### config.mk
export PLATFORM = ihp-sg13g2
export DESIGN_NAME = act_lut_interp_pipe
export DESIGN_NICKNAME = d
export VERILOG_FILES = /design/src/rtl/act_lut_interp_pipe.sv
export SDC_FILE = /design/constraint.sdc
export NUM_CORES = 1
export LEC_CHECK = 0
export ABC_AREA = 0
export BUFFER_PORTS_ARGS = -buffer_cell sg13g2_buf_4
export CORE_MARGIN = 22
export CORE_UTILIZATION = 65
export CTS_BUF_LIST = sg13g2_buf_8
export DETAILED_ROUTE_END_ITERATION = 10
export HOLD_SLACK_MARGIN = 0.08
export PLACE_DENSITY = 0.81
export SLEW_MARGIN = 20
export SYNTH_ARGS = -nofsm -noshare
export SYNTH_HDL_FRONTEND = slang
export SYNTH_SLANG_ARGS = --single-unit
### constraint.sdc
create_clock -name clk -period 3.7 [get_ports clk]
set_clock_uncertainty 0.05 [all_clocks]
set_input_delay 0.555 -clock clk [delete_from_list [all_inputs] [get_ports clk]]
set_output_delay 0.555 -clock clk [all_outputs]
set_load 0.01 [all_outputs]
### src/rtl/act_lut_interp_pipe.sv
// rtl/act_lut_interp_pipe.sv - pipelined multi-channel LUT-interpolation / ReLU / identity activation unit
module act_lut_interp_pipe #(
    parameter int DATA_W = 8,
    parameter int FRAC_W = 4,
    parameter int CH     = 2,
    localparam int IDX_W = DATA_W - FRAC_W
) (
    input  logic                 clk,
    input  logic                 rst,
    input  logic                 in_valid,
    output logic                 in_ready,
    input  logic [1:0]           in_mode,
    input  logic [CH*DATA_W-1:0] in_z,
    output logic                 out_valid,
    input  logic                 out_ready,
    output logic [CH*DATA_W-1:0] out_a,
    input  logic                 lut_we,
    input  logic [IDX_W-1:0]     lut_addr,
    input  logic [DATA_W-1:0]    lut_data
);
    localparam int DEPTH  = 1 << IDX_W;
    localparam int PROD_W = DATA_W + FRAC_W + 2;
    localparam logic [IDX_W-1:0] MAX_POS_IDX = {1'b0, {(IDX_W-1){1'b1}}};

    logic signed [DATA_W-1:0] lut [DEPTH];
    logic                     en;

    logic [IDX_W-1:0]         idx_c   [CH];
    logic [IDX_W-1:0]         idx_n_c [CH];
    logic signed [DATA_W-1:0] base_c  [CH];
    logic signed [DATA_W-1:0] next_c  [CH];

    logic                     v1;
    logic [1:0]               mode1;
    logic signed [DATA_W-1:0] z1    [CH];
    logic signed [DATA_W-1:0] base1 [CH];
    logic signed [DATA_W-1:0] next1 [CH];
    logic [FRAC_W-1:0]        rem1  [CH];

    logic signed [DATA_W:0]   diff_c [CH];
    logic signed [PROD_W-1:0] prod_c [CH];

    logic                     v2;
    logic [1:0]               mode2;
    logic signed [DATA_W-1:0] z2    [CH];
    logic signed [DATA_W-1:0] base2 [CH];
    logic signed [PROD_W-1:0] prod2 [CH];

    logic [CH*DATA_W-1:0]     a_c;

    assign en       = !out_valid || out_ready;
    assign in_ready = en;

    // The largest positive bucket clamps instead of interpolating toward the negative end of the table.
    always_comb begin
        for (int k = 0; k < CH; k++) begin
            idx_c[k]   = in_z[k*DATA_W+FRAC_W +: IDX_W];
            idx_n_c[k] = idx_c[k] + IDX_W'(1);
            base_c[k]  = lut[idx_c[k]];
            next_c[k]  = (idx_c[k] == MAX_POS_IDX) ? base_c[k] : lut[idx_n_c[k]];
        end
    end

    always_comb begin
        for (int k = 0; k < CH; k++) begin
            diff_c[k] = $signed({next1[k][DATA_W-1], next1[k]}) - $signed({base1[k][DATA_W-1], base1[k]});
            prod_c[k] = PROD_W'(diff_c[k]) * PROD_W'($signed({1'b0, rem1[k]}));
        end
    end

    // Interpolated result lies between base and next, so truncation to DATA_W is exact.
    always_comb begin
        a_c = '0;
        for (int k = 0; k < CH; k++) begin
            case (mode2)
                2'd0:    a_c[k*DATA_W +: DATA_W] = base2[k] + DATA_W'(prod2[k] >>> FRAC_W);
                2'd1:    a_c[k*DATA_W +: DATA_W] = z2[k][DATA_W-1] ? '0 : z2[k];
                default: a_c[k*DATA_W +: DATA_W] = z2[k];
            endcase
        end
    end

    always_ff @(posedge clk) begin
        if (!rst) begin
            for (int i = 0; i < DEPTH; i++) begin
                lut[i] <= '0;
            end
            v1        <= 1'b0;
            v2        <= 1'b0;
            out_valid <= 1'b0;
            out_a     <= '0;
            mode1     <= '0;
            mode2     <= '0;
            for (int k = 0; k < CH; k++) begin
                z1[k]    <= '0;
                base1[k] <= '0;
                next1[k] <= '0;
                rem1[k]  <= '0;
                z2[k]    <= '0;
                base2[k] <= '0;
                prod2[k] <= '0;
            end
        end else begin
            if (lut_we) begin
                lut[lut_addr] <= lut_data;
            end
            if (en) begin
                v1        <= in_valid;
                v2        <= v1;
                out_valid <= v2;
                if (in_valid) begin
                    mode1 <= in_mode;
                    for (int k = 0; k < CH; k++) begin
                        z1[k]    <= in_z[k*DATA_W +: DATA_W];
                        base1[k] <= base_c[k];
                        next1[k] <= next_c[k];
                        rem1[k]  <= in_z[k*DATA_W +: FRAC_W];
                    end
                end
                if (v1) begin
                    mode2 <= mode1;
                    for (int k = 0; k < CH; k++) begin
                        z2[k]    <= z1[k];
                        base2[k] <= base1[k];
                        prod2[k] <= prod_c[k];
                    end
                end
                if (v2) begin
                    out_a <= a_c;
                end
            end
        end
    end

endmodule
==> qor.csv <==
metric,value,unit
grt_max_degree,9,
synthTopCellsByArea,"dfrbpq_1 (33%), nand2_1 (8.6%), o21ai_1 (8.4%)",
grt_pass1_vias,18100,
clk_pin_slew,0.03,ns
nets,2864,
cts.sink_count,247,
postCtsSetupBuffers,0,
pin_count,53,
holdPathStages,2,
cp.depth,18,
setup_viol,0,
max-slew-margin-rel,0.809,
avgSynthCellArea,13.7,um2
ys_warn_count,1,
path_class,reg2reg,
crit_chain,nand2b_2 -> a221oi_1 -> buf_1 -> buf_1 -> nor2_2 -> nor4_2 -> nor4_2 -> a22oi_1 -> xor2_1 -> xnor2_1 -> xor2_1 -> a22oi_1 -> a221oi_1 -> buf_1 -> nand2b_1 -> nand3_1 -> or4_1 -> nand3_1,
rrSetupSlack,0.36,ns
dieHeight,280,um
route.detailed.drc,0,
routed_via_density,6.76,
yosysTopAreaCell,dfrbpq_1,
worstReg2RegStart,next1[0][9],
wl_per_cell,27.2,um
dp.final_hpwl,62100,um
yosys_most_used_dff,dfrbpq_1,
fin_area,38400,um2
initial_core_util,0.655,
use_metal4,0.00673,
tap_cells,0,
fillers,2749,
die_w,280,um
cp_top_family,simple AND/OR/NAND/NOR gates,
vias,19100,
syn_to_final_growth,6.19,%
ir_drop,0.00291,V
setup_tns,0,ns
drtPass1Iterations,5,
postCtsHoldBufs,0,
drive_above_1_share,0.0389,
grt_use_metal3,0.193,
hold_class,reg2reg,
yosysSeqAreaShare,0.335,
leakage,1220,nW
place_area,37400,um2
ctsHtreeMaxLevel,3,
cts_tree,done,
period_share,0.902,
reg2reg_depth,18,
crit_arrival,3.45,ns
maxSlewViolCount,0,
cts_buffers,41,
cp.required,3.81,ns
syn_inst,2639,
startpoint_type,flip-flop,
min_to,out_a[9],
grt_use_metal2,0.327,
ctsResizeCount,0,
slowest_stage,a221oi_1,
grt_busiest_layer,Metal2,
timing.critical_path.buf_inv,3,
grt_first_pass_wirelength,121000,um
slowest_delay,0.40,ns
drt_iter0_drc,1588,
antenna_found_initial,0,
cts.root.buffer_cell,buf_8,
path_max_fanout,8,
path_common_cell,buf_1,
ys_seq_elements,247,
timing.rr.end,prod2[0][23],
max_freq,300,MHz
synth_area,36200,um2
outcome,"finished, final reports clean",
ys_types,39,
clock_path_buffers,3,
finalCriticalPeriod,3.34,ns
drv_fanout,0,
grt_setup_unrepaired,no,
io_buffers,52,
grt_overflow,0,
hold_violations,0,
synth.top_cell.area_share,0.335,
rows,62,
tightest_slew,0.479,ns
max_cap_viol_count,0,
cp-end-kind,flip-flop,
core_area,55200,um2
dieArea,78300,um2
postRouteAntennaNets,0,
finalWirelength,76900,um
place_congestion,0.567,
power.density,155,nW/um2
min-delay-start,out_a[9],
globalRouteTotalUtil,0.128,
antennaDiodeCount,0,
clk_latency,0.28,ns
worst max path at each step:
stage / start / to / slack [ns]
floorplan: next1[0][9] / prod2[0][25] / 0.89
global placement: next1[0][9] / prod2[0][24] / 0.56
detailed placement: next1[0][9] / prod2[0][23] / 0.40
CTS: next1[0][9] / prod2[0][23] / 0.38
global route: base1[0][0] / prod2[0][11] / 0.07
finish: next1[0][9] / prod2[0][23] / 0.36
layer usage:
metal | routed length (um) | part of all wire | vias to the layer above
Metal1 | - | - | 9407
Metal2 | 37500 | 0.49 | 8690
Metal3 | 32700 | 0.42 | 1019
Metal4 | 6670 | 0.087 | 22
Metal5 | 77 | 0.0010 | -
report_power, final:
part | internal, mW | switching, mW
combinational | 0.279 | 0.409
sequential | 3.69 | 0.0423
clock | 0.824 | 0.692
total | 4.79 | 1.14
Yosys cell counts, drive strengths merged (13+ instances only):
master,n
nand3,64
and3,17
o21ai,335
nand2b,51
a21oi,130
nor3,60
xor2,33
mux4,69
and2,47
nor2,132
buf,380
inv,134
dfrbpq,247
or3,13
a21o,49
mux2,71
xnor2,81
nand4,21
or2,17
a221oi,49
nor4,17
a22oi,129
nand2,428
nor2b,35
metrics by stage:
| step | cells | power, mW | util | hold slack [ns] | worst slack (ns) |
|---|---|---|---|---|---|
| global placement | 2786 | 4.41 | 0.677 | 0.234 | 0.561 |
| floorplan | 2885 | 4.28 | - | 0.222 | 0.890 |
| CTS | 2831 | 5.92 | 0.695 | 0.244 | 0.383 |
| global route | 2831 | 6.10 | 0.695 | 0.263 | 0.0744 |
| detailed placement | 2786 | 4.43 | 0.677 | 0.237 | 0.397 |
| finish | 2831 | 5.93 | 0.695 | 0.244 | 0.362 |
worst reg2reg max path, stage by stage, from the launching register on:
cell	delay [ns]
dfrbpq_1	0.23
nand2b_2	0.14
a221oi_1	0.18
buf_1	0.21
buf_1	0.15
nor2_2	0.07
nor4_2	0.24
nor4_2	0.13
a22oi_1	0.14
xor2_1	0.20
xnor2_1	0.14
xor2_1	0.25
a22oi_1	0.11
a221oi_1	0.40
buf_1	0.17
nand2b_1	0.08
nand3_1	0.09
or4_1	0.20
nand3_1	0.05
final cells by class:
| cell class | count | area (um2) | area share |
|---|---|---|---|
| Clock inverter | 4 | 29.0 | 0.000756 |
| Tie cell | 247 | 1790 | 0.0467 |
| Timing Repair Buffer | 281 | 2420 | 0.0630 |
| Multi-Input combinational cell | 1877 | 20400 | 0.530 |
| Sequential cell | 247 | 12100 | 0.315 |
| Inverter | 134 | 729 | 0.0190 |
| Clock buffer | 41 | 967 | 0.0252 |
registers in the layout, indices dropped and copies added (netlist names):
register,cells
base1,16
out_a,16
rem1,7
next1,16
v1,1
z2,16
prod2,16
mode1,2
out_valid,1
base2,16
lut,128
v2,1
mode2,2
z1,9
kinds of logic after synthesis:
kind of cell	Yosys count	share of synthesized area
compound gates	692	0.193
simple gates	931	0.216
xor+xnor	114	0.0458
flops	247	0.335
other cells	1	0.000201
mux	140	0.108
buf+inv	514	0.102
cells in the final DEF, fill, tap and decap left out, drive strengths merged, types with 64 or more instances in the layout:
cell type / count
dfrbpq: 247
nor2: 132
nand3: 64
a22oi: 129
mux4: 69
o21ai: 335
nand2: 428
xnor2: 81
tiehi: 247
inv: 138
mux2: 71
a21oi: 130
buf: 322
No activity file was read; power rests on OpenSTA's default activity.
